The PDK used here is ASAP7 with modified .lib files: the timing, capacitance and power values were changed, while the .lef, .gds and wire RC files are unchanged. All results below are for the modified .lib, and differ from what the original PDK gives.

==> src/rtl/cpu_pkg.sv <==
// Shared CPU definitions used by the call/return stack sequencer.
// Contents: PC/flags widths, depth counter width, default stack depth and
// interrupt vector, the operation and FSM-state enums.
package cpu_pkg;

  localparam int unsigned PC_W    = 9;
  localparam int unsigned FLAGS_W = 4;
  localparam int unsigned DEPTH_W = 3;

  localparam int unsigned   DEFAULT_DEPTH   = 5;
  localparam logic [PC_W-1:0] DEFAULT_IRQ_VEC = 9'h1F0;

  typedef enum logic [2:0] {
    OP_NONE,
    OP_CALL,
    OP_RET,
    OP_RETI,
    OP_IRQ
  } op_t;

  typedef enum logic [1:0] {
    S_IDLE,
    S_EXEC,
    S_ACK
  } state_t;

endpackage

==> src/rtl/call_stack_ctrl.sv <==
// call_stack_ctrl: sequences the return-address/flags stack for CALL, RET,
// RETI and interrupt entry, arbitrating decoder requests against the IRQ line.
//
// Ports:
//   clk, rst                       clock, synchronous active-high reset
//   call_req/ret_req/reti_req      decoder requests, held until done
//   irq_req                        level interrupt, sampled only in IDLE
//   call_target, cur_pc, cur_flags request operands
//   stk_pc, stk_flags              combinational stack top
//   push_en/pop_en, push_pc/flags  stack strobes and write data
//   pc_load/pc_next                PC reload
//   flags_load/flags_next          flags reload
//   busy, done, irq_ack            handshake / status pulses
//   irq_active, depth              ISR state, entries in use
//   overflow, underflow            sticky error flags (cleared by rst only)
//
// Build option: NESTED_IRQ_EN allows interrupts inside an ISR and tracks the
// nesting with a 3-bit level counter; otherwise irq_req is masked in an ISR.
//
// Timing: request sampled in IDLE (cycle T), strobes registered for T+1
// (EXEC), done in T+2 (ACK), new request accepted from T+3.
module call_stack_ctrl
  import cpu_pkg::*;
#(
  parameter int unsigned      DEPTH   = DEFAULT_DEPTH,
  parameter logic [PC_W-1:0]  IRQ_VEC = DEFAULT_IRQ_VEC
) (
  input  logic                clk,
  input  logic                rst,
  input  logic                call_req,
  input  logic                ret_req,
  input  logic                reti_req,
  input  logic                irq_req,
  input  logic [PC_W-1:0]     call_target,
  input  logic [PC_W-1:0]     cur_pc,
  input  logic [FLAGS_W-1:0]  cur_flags,
  input  logic [PC_W-1:0]     stk_pc,
  input  logic [FLAGS_W-1:0]  stk_flags,
  output logic                push_en,
  output logic                pop_en,
  output logic [PC_W-1:0]     push_pc,
  output logic [FLAGS_W-1:0]  push_flags,
  output logic                pc_load,
  output logic [PC_W-1:0]     pc_next,
  output logic                flags_load,
  output logic [FLAGS_W-1:0]  flags_next,
  output logic                busy,
  output logic                done,
  output logic                irq_ack,
  output logic                irq_active,
  output logic [DEPTH_W-1:0]  depth,
  output logic                overflow,
  output logic                underflow
);

  state_t state, state_next;
  op_t    op, win_op;
  logic   irq_ok;
  logic   full, empty;

  logic                push_en_d, pop_en_d, pc_load_d, flags_load_d;
  logic                busy_d, done_d, irq_ack_d;
  logic [PC_W-1:0]     push_pc_d, pc_next_d;
  logic [FLAGS_W-1:0]  push_flags_d, flags_next_d;
  logic [DEPTH_W-1:0]  depth_next;
  logic                overflow_next, underflow_next, irq_active_next;

  assign full  = (depth == DEPTH_W'(DEPTH));
  assign empty = (depth == DEPTH_W'(0));

`ifdef NESTED_IRQ_EN
  logic [2:0] irq_level, irq_level_next;

  // Interrupts nest; only a saturated level counter blocks another entry.
  assign irq_ok = irq_req && (irq_level != 3'd7);

  // Level counts ISRs actually entered/left (suppressed ops do not count).
  always_comb begin
    irq_level_next = irq_level;
    if (state == S_EXEC) begin
      if (op == OP_IRQ && push_en)
        irq_level_next = irq_level + 3'd1;
      else if (op == OP_RETI && pop_en && irq_level != 3'd0)
        irq_level_next = irq_level - 3'd1;
    end
  end

  assign irq_active_next = (irq_level_next != 3'd0);

  always_ff @(posedge clk) begin
    if (rst) irq_level <= 3'd0;
    else     irq_level <= irq_level_next;
  end
`else
  // Single-level ISR: further interrupts wait until RETI.
  assign irq_ok = irq_req && !irq_active;

  always_comb begin
    irq_active_next = irq_active;
    if (state == S_EXEC) begin
      if (op == OP_IRQ && push_en)
        irq_active_next = 1'b1;
      else if (op == OP_RETI && pop_en)
        irq_active_next = 1'b0;
    end
  end
`endif

  // Fixed-priority arbiter: irq > reti > ret > call.
  always_comb begin
    win_op = OP_NONE;
    if (irq_ok)        win_op = OP_IRQ;
    else if (reti_req) win_op = OP_RETI;
    else if (ret_req)  win_op = OP_RET;
    else if (call_req) win_op = OP_CALL;
  end

  // State register.
  always_ff @(posedge clk) begin
    if (rst) begin
      state <= S_IDLE;
      op    <= OP_NONE;
    end else begin
      state <= state_next;
      if (state == S_IDLE) op <= win_op;
    end
  end

  // Next-state logic.
  always_comb begin
    state_next = state;
    case (state)
      S_IDLE:  if (win_op != OP_NONE) state_next = S_EXEC;
      S_EXEC:  state_next = S_ACK;
      S_ACK:   state_next = S_IDLE;
      default: state_next = S_IDLE;
    endcase
  end

  // Output logic: values registered so they appear in the following cycle.
  // EXEC-cycle strobes are therefore decided while still in IDLE; the stack
  // top and request operands are stable across both cycles.
  always_comb begin
    push_en_d    = 1'b0;
    pop_en_d     = 1'b0;
    pc_load_d    = 1'b0;
    flags_load_d = 1'b0;
    irq_ack_d    = 1'b0;
    push_pc_d    = push_pc;
    push_flags_d = push_flags;
    pc_next_d    = pc_next;
    flags_next_d = flags_next;
    busy_d       = (state_next != S_IDLE);
    done_d       = (state == S_EXEC);

    if (state == S_IDLE) begin
      case (win_op)
        OP_CALL: if (!full) begin
          push_en_d    = 1'b1;
          push_pc_d    = cur_pc;
          push_flags_d = cur_flags;
          pc_load_d    = 1'b1;
          pc_next_d    = call_target;
        end
        OP_IRQ: if (!full) begin
          // Stack stores in_pc+1, so push cur_pc-1 to resume at cur_pc.
          push_en_d    = 1'b1;
          push_pc_d    = cur_pc - PC_W'(1);
          push_flags_d = cur_flags;
          pc_load_d    = 1'b1;
          pc_next_d    = IRQ_VEC;
          irq_ack_d    = 1'b1;
        end
        OP_RET: if (!empty) begin
          pop_en_d  = 1'b1;
          pc_load_d = 1'b1;
          pc_next_d = stk_pc;
        end
        OP_RETI: if (!empty) begin
          pop_en_d     = 1'b1;
          pc_load_d    = 1'b1;
          pc_next_d    = stk_pc;
          flags_load_d = 1'b1;
          flags_next_d = stk_flags;
        end
        default: ;
      endcase
    end
  end

  // Depth and sticky errors resolve during EXEC from the latched op.
  always_comb begin
    depth_next     = depth;
    overflow_next  = overflow;
    underflow_next = underflow;
    if (state == S_EXEC) begin
      if (push_en)
        depth_next = depth + DEPTH_W'(1);
      else if (pop_en)
        depth_next = depth - DEPTH_W'(1);
      if ((op == OP_CALL || op == OP_IRQ) && !push_en)
        overflow_next = 1'b1;
      if ((op == OP_RET || op == OP_RETI) && !pop_en)
        underflow_next = 1'b1;
    end
  end

  // Output and bookkeeping registers.
  always_ff @(posedge clk) begin
    if (rst) begin
      push_en    <= 1'b0;
      pop_en     <= 1'b0;
      pc_load    <= 1'b0;
      flags_load <= 1'b0;
      irq_ack    <= 1'b0;
      busy       <= 1'b0;
      done       <= 1'b0;
      push_pc    <= '0;
      push_flags <= '0;
      pc_next    <= '0;
      flags_next <= '0;
      depth      <= '0;
      overflow   <= 1'b0;
      underflow  <= 1'b0;
      irq_active <= 1'b0;
    end else begin
      push_en    <= push_en_d;
      pop_en     <= pop_en_d;
      pc_load    <= pc_load_d;
      flags_load <= flags_load_d;
      irq_ack    <= irq_ack_d;
      busy       <= busy_d;
      done       <= done_d;
      push_pc    <= push_pc_d;
      push_flags <= push_flags_d;
      pc_next    <= pc_next_d;
      flags_next <= flags_next_d;
      depth      <= depth_next;
      overflow   <= overflow_next;
      underflow  <= underflow_next;
      irq_active <= irq_active_next;
    end
  end

endmodule

==> config.mk <==
export PLATFORM = asap7
export DESIGN_NAME = call_stack_ctrl
export DESIGN_NICKNAME = d
export VERILOG_FILES = /design/src/rtl/cpu_pkg.sv /design/src/rtl/call_stack_ctrl.sv
export SDC_FILE = /design/constraint.sdc
export NUM_CORES = 1
export LEC_CHECK = 0
export ABC_AREA = 1
export BUFFER_PORTS_ARGS = -buffer_cell BUFx2_ASAP7_75t_R
export CORE_ASPECT_RATIO = 1.4
export CORE_UTILIZATION = 57
export CORNER = WC
export DETAILED_ROUTE_END_ITERATION = 10
export PLACE_DENSITY = 0.86
export SLEW_MARGIN = 30
export SYNTH_ARGS = -nofsm -noshare
export SYNTH_HDL_FRONTEND = slang
export SYNTH_SLANG_ARGS = --single-unit
export WC_NLDM_LIB_FILES = /design/modified/asap7sc7p5t_AO_RVT_SS_nldm_211120.lib /design/modified/asap7sc7p5t_INVBUF_RVT_SS_nldm_220122.lib /design/modified/asap7sc7p5t_OA_RVT_SS_nldm_211120.lib /design/modified/asap7sc7p5t_SIMPLE_RVT_SS_nldm_211120.lib /design/modified/asap7sc7p5t_SEQ_RVT_SS_nldm_220123.lib
==> constraint.sdc <==
# times in ps, capacitances in fF
create_clock -name clk -period 510 [get_ports clk]
set_input_delay 51 -clock clk [delete_from_list [all_inputs] [get_ports clk]]
set_output_delay 51 -clock clk [all_outputs]
set_load 2 [all_outputs]
==> asap7_excerpts/config.mk <==
# Excerpt of asap7/config.mk
# The design's config.mk overrides what is set with ?=.
export DONT_USE_CELLS          = *x1p*_ASAP7* *xp*_ASAP7*
export DONT_USE_CELLS          += SDF* ICG*
export IO_PLACER_H             ?= M4
export IO_PLACER_V             ?= M5
export PLACE_DENSITY ?= 0.60
export MIN_ROUTING_LAYER       ?= M2
export MIN_CLK_ROUTING_LAYER   ?= M4
export MAX_ROUTING_LAYER       ?= M7
==> asap7_excerpts/tech.lef <==
# Excerpt of asap7/lef/asap7_tech_1x_201209.lef
LAYER M1
  TYPE ROUTING ;
  DIRECTION VERTICAL ;
  PITCH 0.036 ;
  WIDTH 0.018 ;
END M1
LAYER M2
  TYPE ROUTING ;
  DIRECTION HORIZONTAL ;
  WIDTH 0.018 ;
  PITCH 0.045 0.036 ;
END M2
LAYER M3
  TYPE ROUTING ;
  DIRECTION VERTICAL ;
  PITCH 0.036 ;
  WIDTH 0.018 ;
END M3
LAYER M4
  TYPE ROUTING ;
  DIRECTION HORIZONTAL ;
  PITCH 0.048 ;
  WIDTH 0.024 ;
END M4
LAYER M5
  TYPE ROUTING ;
  DIRECTION VERTICAL ;
  PITCH 0.048 ;
  WIDTH 0.024 ;
END M5
LAYER M6
  TYPE ROUTING ;
  DIRECTION HORIZONTAL ;
  PITCH 0.064 ;
  WIDTH 0.032 ;
END M6
LAYER M7
  TYPE ROUTING ;
  DIRECTION VERTICAL ;
  PITCH 0.064 ;
  WIDTH 0.032 ;
  TYPE ROUTING ;
  DIRECTION VERTICAL ;
END M7
# Excerpt of asap7/lef/asap7sc7p5t_28_R_1x_220121a.lef
SITE asap7sc7p5t
  CLASS CORE ;
  SIZE 0.054 BY 0.270 ;
END asap7sc7p5t
==> asap7_excerpts/setRC.tcl <==
# Excerpt of asap7/setRC.tcl
# Resistance in kohm and capacitance in fF, per um of wire. Final timing uses extracted values instead.
set_layer_rc -layer M2 -resistance 4.62311E-02 -capacitance 1.84542E-01
set_layer_rc -layer M3 -resistance 3.63251E-02 -capacitance 1.53955E-01
set_layer_rc -layer M4 -resistance 2.03083E-02 -capacitance 1.89434E-01
set_layer_rc -layer M5 -resistance 1.93005E-02 -capacitance 1.71593E-01
set_layer_rc -layer M6 -resistance 1.18619E-02 -capacitance 1.76146E-01
set_layer_rc -layer M7 -resistance 1.25311E-02 -capacitance 1.47030E-01
set_wire_rc -signal -resistance 3.23151E-02 -capacitance 1.73323E-01
set_wire_rc -clock -resistance 5.13971E-02 -capacitance 1.44549E-01
==> asap7_excerpts/modified/cells.lib <==
/* modified .lib: these are not the original PDK's values */
/* Excerpt of the modified library that the flow read. It holds, for a selection of cell families,
   the type with the most total area after synthesis (run 1). Some cells of the worst setup path
   after synthesis (run 1) are included. Some of that path's arcs have their delay table, with only
   the index points near the path's slews and loads. Where several tables fit an arc's edges, the
   slowest sets its delay; tables that set no delay on this path are left out. Further tables are
   examples, with their first few index points only. All files have the units and conditions of the
   first. Everything else is left out. */
/* /design/modified/asap7sc7p5t_AO_RVT_SS_nldm_211120.lib (modified) */
library (asap7sc7p5t_AO_RVT_SS_nldm_211120) {
  delay_model : table_lookup;
  capacitive_load_unit (1,ff);
  leakage_power_unit : "1pW";
  time_unit : "1ps";
  voltage_unit : "1V";
  input_threshold_pct_fall : 50;
  input_threshold_pct_rise : 50;
  nom_voltage : 0.63;
  output_threshold_pct_fall : 50;
  output_threshold_pct_rise : 50;
  slew_lower_threshold_pct_fall : 10;
  slew_lower_threshold_pct_rise : 10;
  slew_upper_threshold_pct_fall : 90;
  slew_upper_threshold_pct_rise : 90;
  lu_table_template (delay_template_7x7_x1) {
    variable_1 : input_net_transition;
    variable_2 : total_output_net_capacitance;
  }
  power_lut_template (power_template_7x7_x1) {
    variable_1 : input_transition_time;
    variable_2 : total_output_net_capacitance;
  }
  cell (AOI211x1_ASAP7_75t_R) {
    area : 0.17496;
    pin (Y) {
      direction : output;
      function : "(!A1 * !B * !C) + (!A2 * !B * !C)";
      max_capacitance : 46.08;
      timing () {
        related_pin : "B";
        timing_sense : negative_unate;
        timing_type : combinational;
        when : "(!A1 * A2 * !C)";
        cell_rise (delay_template_7x7_x1) {
          index_1 ("10, 20, 40");
          index_2 ("0.72, 1.44");
          values ( \
            "14.1524, 18.9374", \
            "15.7238, 20.5523", \
            "18.4727, 23.6646" \
          );
        }
      }
    }
    pin (A1) {
      direction : input;
      capacitance : 0.570548;
    }
    pin (A2) {
      direction : input;
      capacitance : 0.632146;
    }
    pin (B) {
      direction : input;
      capacitance : 0.615087;
    }
    pin (C) {
      direction : input;
      capacitance : 0.678307;
    }
  }
  cell (AOI21x1_ASAP7_75t_R) {
    area : 0.11664;
    leakage_power () {
      value : 2152.44;
    }
    pin (Y) {
      direction : output;
      function : "(!A1 * !B) + (!A2 * !B)";
      max_capacitance : 23.04;
      internal_power () {
        related_pin : "B";
        when : "(!A1 * !A2)";
        rise_power (power_template_7x7_x1) {
          index_1 ("5, 10");
          index_2 ("0.36, 0.72, 1.44");
          values ( \
            "0.280913, 0.284353, 0.287699", \
            "0.276072, 0.277896, 0.282631" \
          );
        }
      }
    }
    pin (A1) {
      direction : input;
      capacitance : 0.772088;
    }
    pin (A2) {
      direction : input;
      capacitance : 0.664014;
    }
    pin (B) {
      direction : input;
      capacitance : 0.799762;
    }
  }
}
/* /design/modified/asap7sc7p5t_INVBUF_RVT_SS_nldm_220122.lib (modified) */
library (asap7sc7p5t_INVBUF_RVT_SS_nldm_211120) {
  lu_table_template (delay_template_7x7_x1) {
    variable_1 : input_net_transition;
    variable_2 : total_output_net_capacitance;
  }
  power_lut_template (power_template_7x7_x1) {
    variable_1 : input_transition_time;
    variable_2 : total_output_net_capacitance;
  }
  cell (BUFx12f_ASAP7_75t_R) {
    area : 0.26244;
    pin (Y) {
      direction : output;
      function : "A";
      max_capacitance : 368.64;
      timing () {
        related_pin : "A";
        timing_sense : positive_unate;
        timing_type : combinational;
        cell_rise (delay_template_7x7_x1) {
          index_1 ("10, 20, 40");
          index_2 ("5.76, 11.52, 23.04");
          values ( \
            "13.9207, 16.3234, 20.5546", \
            "16.1396, 18.5266, 22.7724", \
            "20.0995, 22.5086, 26.7276" \
          );
        }
      }
    }
    pin (A) {
      direction : input;
      capacitance : 1.63184;
    }
  }
  cell (BUFx2_ASAP7_75t_R) {
    area : 0.0729;
    leakage_power () {
      value : 2281.94;
    }
    pin (Y) {
      direction : output;
      function : "A";
      max_capacitance : 92.16;
    }
    pin (A) {
      direction : input;
      capacitance : 0.379875;
    }
  }
  cell (INVx1_ASAP7_75t_R) {
    area : 0.04374;
    leakage_power () {
      value : 777.874;
    }
    pin (Y) {
      direction : output;
      function : "!A";
      max_capacitance : 46.08;
      internal_power () {
        related_pin : "A";
        rise_power (power_template_7x7_x1) {
          index_1 ("5, 10, 20");
          index_2 ("0.72, 1.44, 2.88");
          values ( \
            "0.172581, 0.175245, 0.177139", \
            "0.167648, 0.171445, 0.173678", \
            "0.161995, 0.16462, 0.167418" \
          );
        }
      }
    }
    pin (A) {
      direction : input;
      capacitance : 0.428287;
    }
  }
  cell (INVx3_ASAP7_75t_R) {
    area : 0.0729;
    pin (Y) {
      direction : output;
      function : "!A";
      max_capacitance : 92.16;
      timing () {
        related_pin : "A";
        timing_sense : negative_unate;
        timing_type : combinational;
        cell_rise (delay_template_7x7_x1) {
          index_1 ("40, 80");
          index_2 ("2.88, 5.76");
          values ( \
            "16.7349, 22.8511", \
            "22.1652, 30.8039" \
          );
        }
      }
    }
    pin (A) {
      direction : input;
      capacitance : 1.21521;
    }
  }
}
/* /design/modified/asap7sc7p5t_OA_RVT_SS_nldm_211120.lib (modified) */
library (asap7sc7p5t_OA_RVT_SS_nldm_211120) {
  lu_table_template (delay_template_7x7_x1) {
    variable_1 : input_net_transition;
    variable_2 : total_output_net_capacitance;
  }
  cell (OAI21x1_ASAP7_75t_R) {
    area : 0.11664;
    leakage_power () {
      value : 2176.5;
    }
    pin (Y) {
      direction : output;
      function : "(!A1 * !A2) + (!B)";
      max_capacitance : 46.08;
      timing () {
        related_pin : "A1";
        timing_sense : negative_unate;
        timing_type : combinational;
        cell_rise (delay_template_7x7_x1) {
          index_1 ("5, 10, 20");
          index_2 ("0.72, 1.44, 2.88");
          values ( \
            "12.8453, 16.8201, 24.6475", \
            "14.0445, 18.0004, 25.8841", \
            "16.6161, 20.582, 28.4802" \
          );
        }
      }
    }
    pin (A1) {
      direction : input;
      capacitance : 0.935698;
    }
    pin (A2) {
      direction : input;
      capacitance : 0.795674;
    }
    pin (B) {
      direction : input;
      capacitance : 1.06248;
    }
  }
}
/* /design/modified/asap7sc7p5t_SIMPLE_RVT_SS_nldm_211120.lib (modified) */
library (asap7sc7p5t_SIMPLE_RVT_SS_nldm_211120) {
  lu_table_template (delay_template_7x7_x1) {
    variable_1 : input_net_transition;
    variable_2 : total_output_net_capacitance;
  }
  cell (AND3x1_ASAP7_75t_R) {
    area : 0.08748;
    leakage_power () {
      value : 1703.81;
    }
    pin (Y) {
      direction : output;
      function : "(A * B * C)";
      max_capacitance : 46.08;
    }
    pin (A) {
      direction : input;
      capacitance : 0.438934;
    }
    pin (B) {
      direction : input;
      capacitance : 0.408906;
    }
    pin (C) {
      direction : input;
      capacitance : 0.408274;
    }
  }
  cell (AND3x4_ASAP7_75t_R) {
    area : 0.20412;
    pin (Y) {
      direction : output;
      function : "(A * B * C)";
      max_capacitance : 184.32;
      timing () {
        related_pin : "A";
        timing_sense : positive_unate;
        timing_type : combinational;
        cell_rise (delay_template_7x7_x1) {
          index_1 ("20, 40");
          index_2 ("2.88, 5.76");
          values ( \
            "24.0161, 27.8904", \
            "27.719, 31.612" \
          );
        }
      }
    }
    pin (A) {
      direction : input;
      capacitance : 0.743721;
    }
    pin (B) {
      direction : input;
      capacitance : 0.710112;
    }
    pin (C) {
      direction : input;
      capacitance : 0.735601;
    }
  }
  cell (NAND2x1_ASAP7_75t_R) {
    area : 0.08748;
    leakage_power () {
      value : 1244.28;
    }
    pin (Y) {
      direction : output;
      function : "(!A) + (!B)";
      max_capacitance : 46.08;
    }
    pin (A) {
      direction : input;
      capacitance : 0.924899;
    }
    pin (B) {
      direction : input;
      capacitance : 0.924444;
    }
  }
  cell (NAND2x2_ASAP7_75t_R) {
    area : 0.1458;
    pin (Y) {
      direction : output;
      function : "(!A) + (!B)";
      max_capacitance : 92.16;
      timing () {
        related_pin : "B";
        timing_sense : negative_unate;
        timing_type : combinational;
        cell_rise (delay_template_7x7_x1) {
          index_1 ("5, 10, 20");
          index_2 ("2.88, 5.76, 11.52");
          values ( \
            "12.3994, 19.103, 32.2986", \
            "13.6234, 20.2823, 33.5195", \
            "15.9722, 22.7879, 36.0583" \
          );
        }
      }
    }
    pin (A) {
      direction : input;
      capacitance : 1.79122;
    }
    pin (B) {
      direction : input;
      capacitance : 1.91095;
    }
  }
  cell (NOR2x1_ASAP7_75t_R) {
    area : 0.08748;
    leakage_power () {
      value : 2109.95;
    }
    pin (Y) {
      direction : output;
      function : "(!A * !B)";
      max_capacitance : 46.08;
      timing () {
        related_pin : "B";
        timing_sense : negative_unate;
        timing_type : combinational;
        cell_fall (delay_template_7x7_x1) {
          index_1 ("10, 20");
          index_2 ("0.72, 1.44");
          values ( \
            "9.25119, 12.163", \
            "12.0583, 15.0392" \
          );
        }
      }
    }
    pin (A) {
      direction : input;
      capacitance : 0.902597;
    }
    pin (B) {
      direction : input;
      capacitance : 0.917428;
    }
  }
  cell (OR4x1_ASAP7_75t_R) {
    area : 0.10206;
    leakage_power () {
      value : 1260.2;
    }
    pin (Y) {
      direction : output;
      function : "(A) + (B) + (C) + (D)";
      max_capacitance : 46.08;
      timing () {
        related_pin : "A";
        timing_sense : positive_unate;
        timing_type : combinational;
        cell_rise (delay_template_7x7_x1) {
          index_1 ("5, 10, 20");
          index_2 ("0.72, 1.44");
          values ( \
            "14.8866, 18.6549", \
            "16.3337, 20.1028", \
            "19.0641, 22.841" \
          );
        }
      }
    }
    pin (A) {
      direction : input;
      capacitance : 0.609387;
    }
    pin (B) {
      direction : input;
      capacitance : 0.560868;
    }
    pin (C) {
      direction : input;
      capacitance : 0.556438;
    }
    pin (D) {
      direction : input;
      capacitance : 0.577441;
    }
  }
  cell (XOR2x2_ASAP7_75t_R) {
    area : 0.16038;
    leakage_power () {
      value : 4311.9;
    }
    pin (Y) {
      direction : output;
      function : "(A * !B) + (!A * B)";
      max_capacitance : 92.16;
      timing () {
        related_pin : "A";
        timing_sense : positive_unate;
        timing_type : combinational;
        when : "!B";
        cell_rise (delay_template_7x7_x1) {
          index_1 ("5, 10");
          index_2 ("1.44, 2.88");
          values ( \
            "29.4809, 34.93", \
            "30.7808, 36.2183" \
          );
        }
      }
    }
    pin (A) {
      direction : input;
      capacitance : 0.720167;
    }
    pin (B) {
      direction : input;
      capacitance : 0.765983;
    }
  }
}
/* /design/modified/asap7sc7p5t_SEQ_RVT_SS_nldm_220123.lib (modified) */
library (asap7sc7p5t_SEQ_RVT_SS_nldm_220123) {
  lu_table_template (delay_template_7x7) {
    variable_1 : input_net_transition;
    variable_2 : total_output_net_capacitance;
  }
  power_lut_template (passive_power_template_7x1) {
    variable_1 : input_transition_time;
  }
  cell (DFFHQNx1_ASAP7_75t_R) {
    area : 0.2916;
    leakage_power () {
      value : 3966.78;
    }
    pin (QN) {
      direction : output;
      function : "IQN";
      max_capacitance : 46.08;
      timing () {
        related_pin : "CLK";
        timing_sense : non_unate;
        timing_type : rising_edge;
        cell_fall (delay_template_7x7) {
          index_1 ("5, 10");
          index_2 ("1.44, 2.88, 5.76, 11.52");
          values ( \
            "72.6164, 84.9096, 102.807, 132.134", \
            "74.3165, 86.622, 104.524, 133.847" \
          );
        }
      }
    }
    pin (CLK) {
      direction : input;
      capacitance : 0.464504;
      internal_power () {
        when : "(!D * !QN)";
        fall_power (passive_power_template_7x1) {
          index_1 ("5, 10, 20");
          values ( \
            "0.577667, 0.574975, 0.569731" \
          );
        }
      }
    }
    pin (D) {
      direction : input;
      capacitance : 0.545715;
    }
    ff (IQN,IQNN) {
      clocked_on : "CLK";
      next_state : "!D";
    }
  }
}
# results with the modified .lib
Word-level counts from Yosys, hierarchy flattened

Index checks and enable logic that the tools add are counted.

Register bits: 44
Input port bits: 41
Output and inout port bits: 39
Logic and storage cells: 93

$add $sub $neg: 3
Equal/unequal tests: 13
Mux-type cells: 20
Bitwise gates (word level): 7
Reduce and logical (&&, ||, !) cells: 33

Operators with widths:

| operator            | number |
|---|---|
| $mux 9              | 5 |
| $pmux 9 s3          | 1 |
| $pmux 9 s2          | 1 |
| $eq 3x2->1 const B  | 4 |
| $reduce_or 3->1     | 4 |
| $eq 3x3->1 const B  | 3 |
| $mux 3              | 3 |
| $sub 9x1->9 const B | 1 |
| $reduce_and 2->1    | 4 |
| $reduce_bool 2->1   | 4 |
| $not 1->1           | 7 |
| $eq 3x1->1 const B  | 2 |
| $mux 2              | 3 |
| $ne 2x2->1 const B  | 3 |
| $reduce_and 3->1    | 2 |
| $reduce_bool 3->1   | 2 |
| $reduce_or 2->1     | 3 |
| $logic_and 1x1->1   | 5 |
| $mux 1              | 5 |
| $reduce_and 5->1    | 1 |
| $pmux 2 s2          | 1 |
| $reduce_and 4->1    | 1 |
| $add 3x1->3 const B | 1 |
| $logic_not 1->1     | 3 |
| 6 further kinds     | 7 |

Longest topological paths before layout

Gate-level depths: netlist (run 1).

Depth after elaboration: 8
Depth in mapped cells: 9
Depth with buffers taken out: 7

Worst setup path before layout (run 1)

No wires, ideal clock.

Path kind: flip-flop to flip-flop
Start point: register depth[0]
End point: register push_flags[1]
Setup time: 28.1 ps
Arrival time: 214.4 ps
Required time: 481.9 ps
Slack: 267.4 ps
Stages on the path, launching flop included: 8
Buffers on the path: 1
Clock period less this slack: 242.6 ps
Cells stage by stage: DFFHQNx1 INVx3 AND3x4 NOR2x2 NAND2x2 BUFx12f NOR2x1 AOI211x1

Word-level cells in the longest chain between the ends: 3

RTL lines:

| element                    | RTL line               | RTL |
|---|---|---|
| start, declared            | call_stack_ctrl.sv:51  | `output logic [DEPTH_W-1:0] depth,` |
| start signal, assigned     | call_stack_ctrl.sv:238 | `depth <= depth_next;` |
| $eq 3x3->1                 | call_stack_ctrl.sv:68  | `assign full = (depth == DEPTH_W'(DEPTH));` |
| $not 1->1 (no line)        | n/a                    |  |
| $reduce_and 3->1 (no line) | n/a                    |  |
| end signal, assigned       | call_stack_ctrl.sv:235 | `push_flags <= push_flags_d;` |
| end, declared              | call_stack_ctrl.sv:42  | `output logic [FLAGS_W-1:0] push_flags,` |

No other way between the ends.
A chain may end at the register's enable or synchronous reset.

Worst setup path after layout (run 1)

Start point: register irq_active
End point: register push_pc[4]

Word-level cells in the longest chain between the ends: 6
Elaborated cells between the ends (all ways): 10
Those cells by class: 4 x eq/ne; 2 x mux; 4 x reduce/logical

RTL lines:

| element                                                   | RTL line               | RTL |
|---|---|---|
| start, declared                                           | call_stack_ctrl.sv:50  | `output logic irq_active,` |
| start signal, assigned                                    | call_stack_ctrl.sv:241 | `irq_active <= irq_active_next;` |
| $logic_not 1->1 (*)                                       | call_stack_ctrl.sv:96  | `assign irq_ok = irq_req && !irq_active;` |
| $logic_and 1x1->1 (*)                                     | call_stack_ctrl.sv:96  |  |
| $mux 3 (*)                                                | call_stack_ctrl.sv:112 | `if (irq_ok) win_op = OP_IRQ;` |
| $eq 3x1->1 or $eq 3x3->1 (tied branches)                  | call_stack_ctrl.sv:157 | `case (win_op)` |
| $ne 2x2->1 (no line) or $reduce_bool 2->1 (tied branches) | n/a                    |  |
| $reduce_and 4->1 (no line)                                | n/a                    |  |
| end signal, assigned                                      | call_stack_ctrl.sv:234 | `push_pc <= push_pc_d;` |
| end, declared                                             | call_stack_ctrl.sv:41  | `output logic [PC_W-1:0] push_pc,` |

Mark *: on every way between the ends. The rest lies on a longest branch, timed or not.

Use of the excerpt's cells after synthesis (run 1)

Instances and area:

| cell type                     | number | total area (µm²) |
|---|---|---|
| DFFHQNx1                      | 43     | 12.539 |
| AOI21x1                       | 32     | 3.732 |
| INVx1                         | 71     | 3.106 |
| AOI211x1                      | 14     | 2.449 |
| AND3x1                        | 17     | 1.487 |
| NOR2x1                        | 15     | 1.312 |
| NAND2x1                       | 14     | 1.225 |
| BUFx2                         | 12     | 0.875 |
| OAI21x1                       | 7      | 0.816 |
| XOR2x2                        | 4      | 0.642 |
| BUFx12f                       | 2      | 0.525 |
| AND3x4                        | 2      | 0.408 |
| NAND2x2                       | 2      | 0.292 |
| INVx3                         | 2      | 0.146 |
| OR4x1                         | 1      | 0.102 |
| types not in the excerpt (17) | 58     | 6.415 |
| all cells                     | 296    | 36.071 |

Worst setup path after synthesis (run 1), arc by arc

No wires, ideal clock.

Path kind: flip-flop to flip-flop
Clock arrival at the launching flip-flop: 0.0 ps

Arcs:

| cell type | pins      | edge in and out | slew at the input (ps) | fanout | output load (fF) | arc delay (ps) |
|---|---|---|---|---|---|---|
| DFFHQNx1  | CLK to QN | rise to fall    | 0.0                    | 5      | 3.36             | 86.2 |
| INVx3     | A to Y    | fall to rise    | 55.9                   | 4      | 4.16             | 22.1 |
| AND3x4    | A to Y    | rise to rise    | 26.4                   | 3      | 3.91             | 26.6 |
| NOR2x2    | A to Y    | rise to fall    | 15.4                   | 3      | 2.81             | 15.0 |
| NAND2x2   | B to Y    | fall to rise    | 18.3                   | 8      | 5.81             | 22.5 |
| BUFx12f   | A to Y    | rise to rise    | 37.4                   | 10     | 7.30             | 20.2 |
| NOR2x1    | B to Y    | rise to fall    | 10.1                   | 1      | 0.62             | 8.9 |
| AOI211x1  | B to Y    | fall to rise    | 10.6                   | 1      | 0.55             | 13.1 |

Arrival time: 214.4 ps
Required time: 481.9 ps
Slack: 267.4 ps

# results with the modified .lib
==> impl_metrics.env, run 1 <==
export IMPL_worstSetupEndpointType="register"
export IMPL_start_util_pct=58.7
export IMPL_synth_net_count=337
export IMPL_worst_r2r_path_depth=6
export IMPL_total_leakage_power_nw=582
export IMPL_r2r_start="irq_active"
export IMPL_pwr_share_clk_pct=19.9
export IMPL_via_per_inst=5.77
export IMPL_cts_clk_slew_worst_paths_ps=37
export IMPL_ys_types=32
export IMPL_regToRegSetupSlack_ps=173
export IMPL_fill_cells=347
export IMPL_worst_setup_path_type="reg -> reg"
export IMPL_yosys_warnings=1
export IMPL_power_density_mw_per_mm2=5090
export IMPL_power_switching_fraction_pct=25.1
export IMPL_share_seq_of_total_power_pct=53.8
export IMPL_hold_buffers=0
export IMPL_grt_max_degree=27
export IMPL_htree_levels=2
export IMPL_min_delay_path_class="in -> reg"
export IMPL_syn_to_final_growth_pct=17.9
export IMPL_post_cts_resized=0
export IMPL_whs_endpoint="push_flags[1]"
export IMPL_period_minus_slack_ps=337
export IMPL_core_area_um2=61.5
export IMPL_post_route_clock_period_utilization_pct=66.0
export IMPL_timing_worst_slew_pin_value_ps=128
export IMPL_track_usage_pct=8.60
export IMPL_hold_viol_final=0
export IMPL_clk_insertion_delay_late_ps=46
export IMPL_port_buffers=79
export IMPL_synth_most_common_cell="INVx1_ASAP7_75t_R"
export IMPL_max_clock_skew_ps=4.28
export IMPL_dr_pass1_iters=2
export IMPL_first_pass_grt_wire_length_mm=1.12
export IMPL_multi_input_comb_area_um2=17.9
export IMPL_syn_mean_instance_area_um2=0.122
export IMPL_grt_overflow_total=0
export IMPL_most_area_hungry_cell_type_in_the_yosys_netlist="DFFHQNx1_ASAP7_75t_R"
export IMPL_antenna_diode_count=0
export IMPL_row_count=34
export IMPL_holdPathStages=3
export IMPL_post_synth_main_area_contributors="DFFHQNx1_ASAP7_75t_R (35%), AOI21x1_ASAP7_75t_R (10%), INVx1_ASAP7_75t_R (8.6%)"
export IMPL_die_width_um=8.72
export IMPL_initialDrtViolationCount=60
export IMPL_worst_setup_path_start_kind="register"
export IMPL_grt_setup_unrepaired="false"
export IMPL_io_pins=80
export IMPL_weighted_congestion_at_the_end_of_routability_driven_global_placement=0.537
export IMPL_antenna_violating_nets_post_route=0
export IMPL_cts_setup_buffers=0
export IMPL_switchingPower_mw=0.0544
export IMPL_finish_net_count=405
export IMPL_ctsRootBufferMaster="BUFx2_ASAP7_75t_R"
export IMPL_max_clock_path_buffers=2
export IMPL_worst_slew_slack_as_a_fraction_of_its_limit_pct=60.1
export IMPL_synth_ff_latch_count=43
export IMPL_netlist_instances=296
export IMPL_dp_hpwl_um=557
export IMPL_layout_drive_gt1_share_pct=34.6
export IMPL_outcome="finished clean"
export IMPL_max_cap_viol_count=0
export IMPL_post_route_drc_count=0
export IMPL_avgRoutedWirePerCell_um=1.51
export IMPL_ff_latch_area_um2=12.5
export IMPL_setup_tns_final_ps=0
export IMPL_hold_path_startpoint="cur_flags[1]"
export IMPL_die_height_um=11.4
export IMPL_vdd_ir_drop_max_mv=1.52
export IMPL_internal_power_mw=0.162
export IMPL_cts_tree="built"
export IMPL_dieArea_um2=99.5
export IMPL_worst_ep_arrival_time_ps=361
export IMPL_post_synth_top_area_fraction_pct=34.8
export IMPL_r2r_end="push_pc[4]"
export IMPL_yosysSeqAreaShare_pct=34.8
export IMPL_finalSetupViolCount=0
export IMPL_pwr_share_comb_pct=26.3
export IMPL_cts_buffers=5
export IMPL_synthesized_area_um2=36.1
export IMPL_placedCellCount=425
export IMPL_fmax_achieved_mhz=2970
export IMPL_synth_top_flop_cell="DFFHQNx1_ASAP7_75t_R"
export IMPL_crit_required_ps=534
export IMPL_report_final_slew_viol_count=0
export IMPL_finalNonFillerCells=432
export IMPL_cts_sinks=43
export IMPL_synth_async_reset_ratio_pct=0
export IMPL_crit_path_max_fanout=17
export IMPL_routed_wirelength_um=652
export IMPL_grt_pass1_vias=2591
export IMPL_yosys_top_cells_count="INVx1_ASAP7_75t_R (71), DFFHQNx1_ASAP7_75t_R (43), AOI21x1_ASAP7_75t_R (32), AND3x1_ASAP7_75t_R (17), NOR2x1_ASAP7_75t_R (15)"
export IMPL_detailroute_via_count=2492
[power groups by stage]
stage	Sequential (mW)	Clock, mW	Combinational, mW
after floorplan	0.120	0	0.0452
after global placement	0.120	0	0.0565
after detailed placement	0.120	0	0.0573
after CTS	0.117	0.0434	0.0574
after global routing	0.117	0.0458	0.0602
final	0.117	0.0431	0.0569
[metal layers]
layer / global-route usage, % / vias to the layer above / wire length, µm
M4: 3.20 / 57 / 52
M3: 18.6 / 113 / 342
M5: 4.88 / 0 / 53
M1: - / 1058 / -
M2: 15.1 / 1264 / 203
M7: 0 / - / 0
M6: 0 / 0 / 0
[layout by cell type, fill, tap and decap left out, drive strengths merged, types with 10 or more instances in the layout]
master and count:
BUF 85, INV 81, DFFHQN 43, AOI21 32, AND3 20, NOR2 16
NAND2 16, AND2 15, AOI211 14, AOI22 10
[how the worst max path moves through the flow]
stage | depth (start not counted) | end | start
after floorplan | 7 | push_flags[1] | depth[0]
after global placement | 6 | push_pc[3] | irq_active
after detailed placement | 6 | push_pc[4] | irq_active
after CTS | 6 | push_pc[4] | irq_active
after global routing | 6 | push_pc[4] | irq_active
final | 6 | push_pc[4] | irq_active
[worst max-delay path: stages (launching register included)]
cell	delay, ps
DFFHQNx1_ASAP7_75t_R	98
AND2x4_ASAP7_75t_R	28
AOI21x1_ASAP7_75t_R	60
NOR2x2_ASAP7_75t_R	35
NAND2x2_ASAP7_75t_R	42
INVx2_ASAP7_75t_R	30
AOI211x1_ASAP7_75t_R	19
[logic make-up (layout without fill, tap and decap cells)]
kind of cell / after synthesis / after routing / synth area share [%]
flip-flops: 43 / 43 / 34.8
AND/OR/NAND/NOR: 77 / 77 / 21.3
AO/OA/AOI/OAI: 74 / 74 / 26.5
buffers and inverters: 98 / 166 / 15.7
XOR/XNOR: 4 / 4 / 1.78
[metrics by stage]
stage / hold slack [ps] / power (mW) / setup WS (ps) / area, µm² / utilization, %
after floorplan: 53.0 / 0.165 / 267 / 36.1 / -
after global placement: 64.9 / 0.177 / 187 / 41.9 / 68.1
after detailed placement: 65.8 / 0.178 / 178 / 41.9 / 68.1
after CTS: 14.7 / 0.217 / 173 / 42.5 / 69.2
after global routing: 12.1 / 0.223 / 160 / 42.5 / 69.2
final: 14.2 / 0.217 / 173 / 42.5 / 69.2
[sequential cells by signal, indices dropped and copies added, names as in the netlist, 2 cells and up]
signal,cells
depth,3
pc_next,9
push_pc,9
flags_next,4
op,3
state,2
push_flags,4
[final cells by class]
type / count / area share, %
well taps: 68 / 4.66
repair buffers: 79 / 13.5
clock buffers: 6 / 1.34
flip-flops and latches: 43 / 29.5
inverters: 80 / 8.78
clock inverters: 1 / 0.171
multi-input cells: 155 / 42.0
Power figures use the tool's default switching activity.
==> run 2, diff against run 1 <==
- ABC_AREA: 1 -> 0
- CORE_UTILIZATION: 57 -> 52
- PLACE_DENSITY: 0.86 -> 0.81
- clock period: 510 -> 340 ps (I/O delays scaled with it)
# results with the modified .lib
==> impl_metrics.env, run 2 <==
export IMPL_netlist_instances=282
export IMPL_worstSetupEndpointType="register"
export IMPL_finalCoreUtilization_pct=64.0
export IMPL_synth_async_reset_ratio_pct=0
export IMPL_most_common_cell_after_layout_fill_and_taps_aside="BUFx2_ASAP7_75t_R"
export IMPL_cts_clk_slew_worst_paths_ps=38
export IMPL_dp_hpwl_um=492
export IMPL_min_delay_path_class="in -> reg"
export IMPL_worst_path_max_delay_cell="DFFHQNx1_ASAP7_75t_R"
export IMPL_syn_to_final_growth_pct=18.7
export IMPL_dr_pass1_iters=3
export IMPL_hold_viol_final=0
export IMPL_worst_slew_slack_as_a_fraction_of_its_limit_pct=74.3
export IMPL_ff_latch_area_um2=12.5
export IMPL_synth_net_count=323
export IMPL_first_pass_grt_wire_length_um=981
export IMPL_io_pins=80
export IMPL_setup_tns_final_ps=0
export IMPL_htree_levels=2
export IMPL_port_buffers=79
export IMPL_post_synth_main_area_contributors="DFFHQNx1_ASAP7_75t_R (38%), BUFx2_ASAP7_75t_R (8.4%), AND3x1_ASAP7_75t_R (7.1%)"
export IMPL_layout_common_cells="BUFx2_ASAP7_75t_R (85), INVx1_ASAP7_75t_R (47), DFFHQNx1_ASAP7_75t_R (43)"
export IMPL_start_util_pct=53.9
export IMPL_ys_types=29
export IMPL_total_leakage_power_nw=574
export IMPL_cts_buffers=5
export IMPL_holdPathStages=3
export IMPL_finalSetupViolCount=0
export IMPL_worst_setup_path_type="reg -> reg"
export IMPL_synthesized_area_um2=33.1
export IMPL_die_width_um=8.75
export IMPL_cpPeakStageDelay_ps=93
export IMPL_initialDrtViolationCount=52
export IMPL_synth_most_common_cell="INVx1_ASAP7_75t_R"
export IMPL_multi_input_comb_area_um2=15.3
export IMPL_grt_overflow_total=0
export IMPL_weighted_congestion_at_the_end_of_routability_driven_global_placement=0.540
export IMPL_antenna_violating_nets_post_route=0
export IMPL_worst_r2r_path_depth=6
export IMPL_hold_buffers=1
export IMPL_vdd_ir_drop_max_mv=2.30
export IMPL_period_minus_slack_ps=299
export IMPL_worst_setup_path_start_kind="register"
export IMPL_cts_sinks=43
export IMPL_grt_setup_unrepaired="false"
export IMPL_layout_drive_gt1_share_pct=43.9
export IMPL_timing_final_ws_setup_ps=41.2
export IMPL_avgRoutedWirePerCell_um=1.49
export IMPL_grt_pass1_vias=2327
export IMPL_reg_largest_list="pc_next: 9 flops, push_pc: 9 flops"
export IMPL_post_synth_top_area_fraction_pct=37.8
export IMPL_fill_cells=357
export IMPL_dieArea_um2=100
export IMPL_synth_top_flop_cell="DFFHQNx1_ASAP7_75t_R"
export IMPL_yosys_top_cells_count="INVx1_ASAP7_75t_R (47), DFFHQNx1_ASAP7_75t_R (43), BUFx2_ASAP7_75t_R (38), AND3x1_ASAP7_75t_R (27), NAND2x1_ASAP7_75t_R (19)"
export IMPL_via_per_inst=5.87
export IMPL_cts_tree="built"
export IMPL_max_cap_viol_count=0
export IMPL_core_area_um2=61.5
export IMPL_clk_insertion_delay_late_ps=46
export IMPL_antenna_diode_count=0
export IMPL_post_route_clock_period_utilization_pct=87.9
export IMPL_finish_net_count=377
export IMPL_yosys_warnings=1
export IMPL_critical_path_cell_by_cell="NAND2x1 > OR5x1 > BUFx3 > OR3x1 > XOR2x2 > AOI21x1"
export IMPL_post_route_drc_count=0
export IMPL_die_height_um=11.4
export IMPL_outcome="finished clean"
export IMPL_fmax_achieved_mhz=3350
export IMPL_syn_mean_instance_area_um2=0.118
export IMPL_most_area_hungry_cell_type_in_the_yosys_netlist="DFFHQNx1_ASAP7_75t_R"
export IMPL_crit_required_ps=368
export IMPL_max_clock_skew_ps=4.82
export IMPL_synth_ff_latch_count=43
export IMPL_crit_path_max_fanout=4
export IMPL_detailroute_via_count=2379
export IMPL_ctsRootBufferMaster="BUFx2_ASAP7_75t_R"
export IMPL_worst_ep_arrival_time_ps=327
export IMPL_track_usage_pct=7.49
export IMPL_power_density_mw_per_mm2=8430
export IMPL_cts_setup_buffers=0
export IMPL_routed_wirelength_um=605
export IMPL_timing_worst_slew_pin_value_ps=82.2
export IMPL_max_clock_path_buffers=2
export IMPL_row_count=34
export IMPL_report_final_slew_viol_count=0
export IMPL_grt_max_degree=21
export IMPL_post_cts_resized=0
export IMPL_yosysSeqAreaShare_pct=37.8
export IMPL_dpl_worst_slack_ps=42.8
-- run 2: cell types whose count changed after synthesis, sizes merged, moves of 8 or more --
cell,delta
OR3,+9
AOI211,-11
NOR2,-10
AOI21,-28
AOI22,-10
INV,-32
XNOR2,+8
OA211,+17
BUF,+24
AO21,+11
-- run 2: per-layer routing --
metal	track usage [%]	routed length, µm	vias to the layer above
M4	3.24	54	52
M6	0	0	0
M3	15.0	292	137
M1	-	-	994
M5	4.30	50	0
M2	14.3	207	1196
M7	0	0	-
-- run 2: cells by family after synthesis --
kind of cell,synth area share (%)
buffers and inverters,15.9
and+or+nand+nor,23.0
AOI/OAI and AO/OA,17.9
DFF,37.8
xor gates and xnor gates,5.41
-- run 2: cell type report --
type | count | share of cell area, %
Clock buffer | 6 | 1.45
Multi-Input combinational cell | 149 | 39.0
Inverter | 48 | 5.37
Clock inverter | 2 | 0.445
Tap cell | 68 | 5.04
Sequential cell | 43 | 31.9
Timing Repair Buffer | 89 | 16.8
-- run 2: final timing paths --
check | slack (ps) | endpoint | start
max | 41 | push_pc[6] | irq_active
min | 5 | flags_load | ret_req
max reg2reg | 41 | push_pc[6] | irq_active
min reg2reg | 69 | push_pc[3] | push_pc[3]
-- run 2: power by group --
| group | switching [mW] | internal [mW] | total, mW |
|---|---|---|---|
| logic | 0.0344 | 0.0511 | 0.0859 |
| registers | 0.00559 | 0.171 | 0.177 |
| clock network | 0.0378 | 0.0311 | 0.0689 |
| total | 0.0778 | 0.253 | 0.332 |
-- run 2: stage by stage --
stage | cell area (µm²) | total power [mW] | std cells | hold slack [ps]
6_report | 39.3 | 0.332 | 405 | 4.59
5_1_grt | 39.3 | 0.340 | 405 | 2.90
4_1_cts | 39.3 | 0.333 | 405 | 3.04
3_5_place_dp | 38.5 | 0.268 | 396 | 52.2
3_3_place_gp | 38.5 | 0.268 | 396 | 51.3
2_1_floorplan | 33.1 | 0.252 | 282 | 47.9
-- run 2: worst max-delay path: cells and delay by family (launching register included) --
family | cells | cell delay, ps
AOI/OAI and AO/OA | 1 | 11
buffers and inverters | 1 | 23
DFF | 1 | 93
xor gates and xnor gates | 1 | 37
and+or+nand+nor | 3 | 116
==> run 3, diff against run 2 <==
- CELL_PAD_IN_SITES_DETAIL_PLACEMENT: default -> 0
- CELL_PAD_IN_SITES_GLOBAL_PLACEMENT: default -> 1
- CORE_UTILIZATION: 52 -> 35
- PLACE_DENSITY: 0.81 -> default
- PLACE_DENSITY_LB_ADDON: default -> 0.1
- clock period: 340 -> 265 ps (I/O delays scaled with it)
# results with the modified .lib
==> impl_metrics.env, run 3 (synthesis gave the netlist of run 2 again) <==
export IMPL_r2r_start="irq_active"
export IMPL_worstSetupEndpointType="register"
export IMPL_antenna_diode_count=0
export IMPL_holdPathStages=3
export IMPL_report_final_slew_viol_count=0
export IMPL_ctsRootBufferMaster="BUFx4_ASAP7_75t_R"
export IMPL_hold_path_startpoint="rst"
export IMPL_worst_path_max_delay_cell="DFFHQNx1_ASAP7_75t_R"
export IMPL_total_leakage_power_nw=644
export IMPL_critical_path_cell_by_cell="NAND2x1 > OR5x1 > BUFx3 > OR3x1 > XOR2x2 > AOI21x1"
export IMPL_die_height_um=13.5
export IMPL_fmax_achieved_mhz=3740
export IMPL_grt_overflow_total=0
export IMPL_switchingPower_mw=0.112
export IMPL_reg_largest_list="pc_next: 9 flops, push_pc: 9 flops"
export IMPL_dr_pass1_iters=4
export IMPL_worst_ep_arrival_time_ps=302
export IMPL_timing_final_ws_setup_ps=-2.39
export IMPL_syn_to_final_growth_pct=28.4
export IMPL_cts_clk_slew_worst_paths_ps=29
export IMPL_pwr_share_comb_pct=26.9
export IMPL_avgRoutedWirePerCell_um=1.56
export IMPL_worst_setup_path_start_kind="register"
export IMPL_port_buffers=79
export IMPL_grt_pass1_vias=2503
export IMPL_cts_buffers=5
export IMPL_most_common_cell_after_layout_fill_and_taps_aside="BUFx2_ASAP7_75t_R"
export IMPL_clk_insertion_delay_late_ps=49
export IMPL_track_usage_pct=6.34
export IMPL_worst_setup_path_type="reg -> reg"
export IMPL_power_switching_fraction_pct=24.5
export IMPL_finalSetupViolCount=4
export IMPL_io_pins=80
export IMPL_detailroute_via_count=2429
export IMPL_antenna_violating_nets_post_route=0
export IMPL_cts_sinks=43
export IMPL_dp_hpwl_um=555
export IMPL_max_cap_viol_count=0
export IMPL_max_clock_path_buffers=2
export IMPL_min_delay_path_class="in -> reg"
export IMPL_post_route_clock_period_utilization_pct=101
export IMPL_cts_tree="built"
export IMPL_weighted_congestion_at_the_end_of_routability_driven_global_placement=0.527
export IMPL_timing_worst_slew_pin_value_ps=56.2
export IMPL_die_width_um=10.2
export IMPL_post_route_drc_count=0
export IMPL_period_minus_slack_ps=267
export IMPL_crit_required_ps=300
export IMPL_pwr_share_clk_pct=23.4
export IMPL_htree_levels=2
export IMPL_routed_wirelength_um=690
export IMPL_power_density_mw_per_mm2=10800
export IMPL_crit_path_max_fanout=3
export IMPL_vdd_ir_drop_max_mv=3.42
export IMPL_outcome="complete, but fails checks"
export IMPL_grt_max_degree=21
export IMPL_dieArea_um2=138
export IMPL_via_per_inst=5.48
export IMPL_worst_r2r_path_depth=6
export IMPL_worst_slew_slack_as_a_fraction_of_its_limit_pct=82.4
export IMPL_internal_power_mw=0.345
export IMPL_initialDrtViolationCount=30
export IMPL_finish_net_count=399
export IMPL_row_count=42
export IMPL_hold_viol_final=0
export IMPL_core_area_um2=92.5
export IMPL_setup_tns_final_ps=-3.59
export IMPL_share_seq_of_total_power_pct=49.7
export IMPL_worstSetupStartpoint="irq_active"
export IMPL_post_layout_total_power_mw=0.458
export IMPL_max_clock_skew_ps=3.54
export IMPL_layout_common_cells="BUFx2_ASAP7_75t_R (82), INVx1_ASAP7_75t_R (47), DFFHQNx1_ASAP7_75t_R (43)"
export IMPL_layout_drive_gt1_share_pct=49.3
export IMPL_hold_ws_ps=3.80
export IMPL_cpPeakStageDelay_ps=79
export IMPL_grt_setup_unrepaired="true"
export IMPL_violations="negative setup slack"
export IMPL_first_pass_grt_wire_length_mm=1.09
export IMPL_start_util_pct=35.8
## run 3: cell count changes in the layout (fill, tap and decap cells not counted), moves of 3 or more
cell and change:
BUFx2_ASAP7_75t_R -3, BUFx3_ASAP7_75t_R +16, BUFx4_ASAP7_75t_R +5, BUFx6f_ASAP7_75t_R +4
INVx8_ASAP7_75t_R +3, NAND2x1_ASAP7_75t_R -6, NAND2x2_ASAP7_75t_R +6
## run 3: final timing paths
| path | endpoint | slack (ps) |
|---|---|---|
| max | push_pc[6] | -2 |
| min | state[0] | 4 |
| max reg2reg | push_pc[6] | -2 |
| min reg2reg | push_pc[3] | 69 |
## run 3: critical path: cells and delay by family (launching register included)
kind | cells | cell delay, ps
AOI/OAI and AO/OA | 1 | 12
xor gates and xnor gates | 1 | 36
buffers and inverters | 1 | 22
DFF | 1 | 79
and+or+nand+nor | 3 | 103
## run 3: power groups by stage
stage | combinational, mW | clock, mW | sequential [mW]
finish | 0.123 | 0.107 | 0.228
detailed placement | 0.122 | 0 | 0.234
global route | 0.130 | 0.114 | 0.229
floorplan | 0.0972 | 0 | 0.234
global placement | 0.121 | 0 | 0.234
CTS | 0.124 | 0.110 | 0.228
## run 3: routing by layer
| metal | track usage (%) | share of wire [%] | wire (µm) | vias to the layer above |
|---|---|---|---|---|
| M1 | - | - | - | 1037 |
| M2 | 12.1 | 36 | 248 | 1225 |
| M3 | 12.9 | 48 | 329 | 117 |
| M4 | 2.82 | 8.8 | 61 | 48 |
| M5 | 3.19 | 7.4 | 51 | 2 |
| M6 | 0 | 0 | 0 | 0 |
| M7 | 0 | 0 | 0 | - |
## run 3: cell type report
cell class,count,area [µm²]
clock buffer,5,0.510
clock inverter,3,0.437
fill,554,49.9
inverter,48,2.11
multi-input combinational,149,15.8
sequential,43,12.5
tap,84,2.45
timing repair buffer,111,8.75
## run 3: through the flow
stage / std cells / setup WS, ps / util, % / instance area (µm²)
floorplan: 282 / -17.4 / - / 33.8
global placement: 431 / -4.56 / 44.4 / 41.1
detailed placement: 431 / -8.02 / 44.4 / 41.1
CTS: 443 / -3.45 / 45.9 / 42.4
global route: 443 / -10.6 / 46.0 / 42.6
finish: 443 / -2.39 / 46.0 / 42.6
## run 3: timing repair
action / CTS / global route
endpoints found under the setup margin: 14 / 22
gates cloned: 0 / 0
setup buffers: 1 / 0
pin swaps: 2 / 7
hold buffers: 3 / 0
gates resized for setup: 2 / 4
hold endpoints to repair: 6 / 0
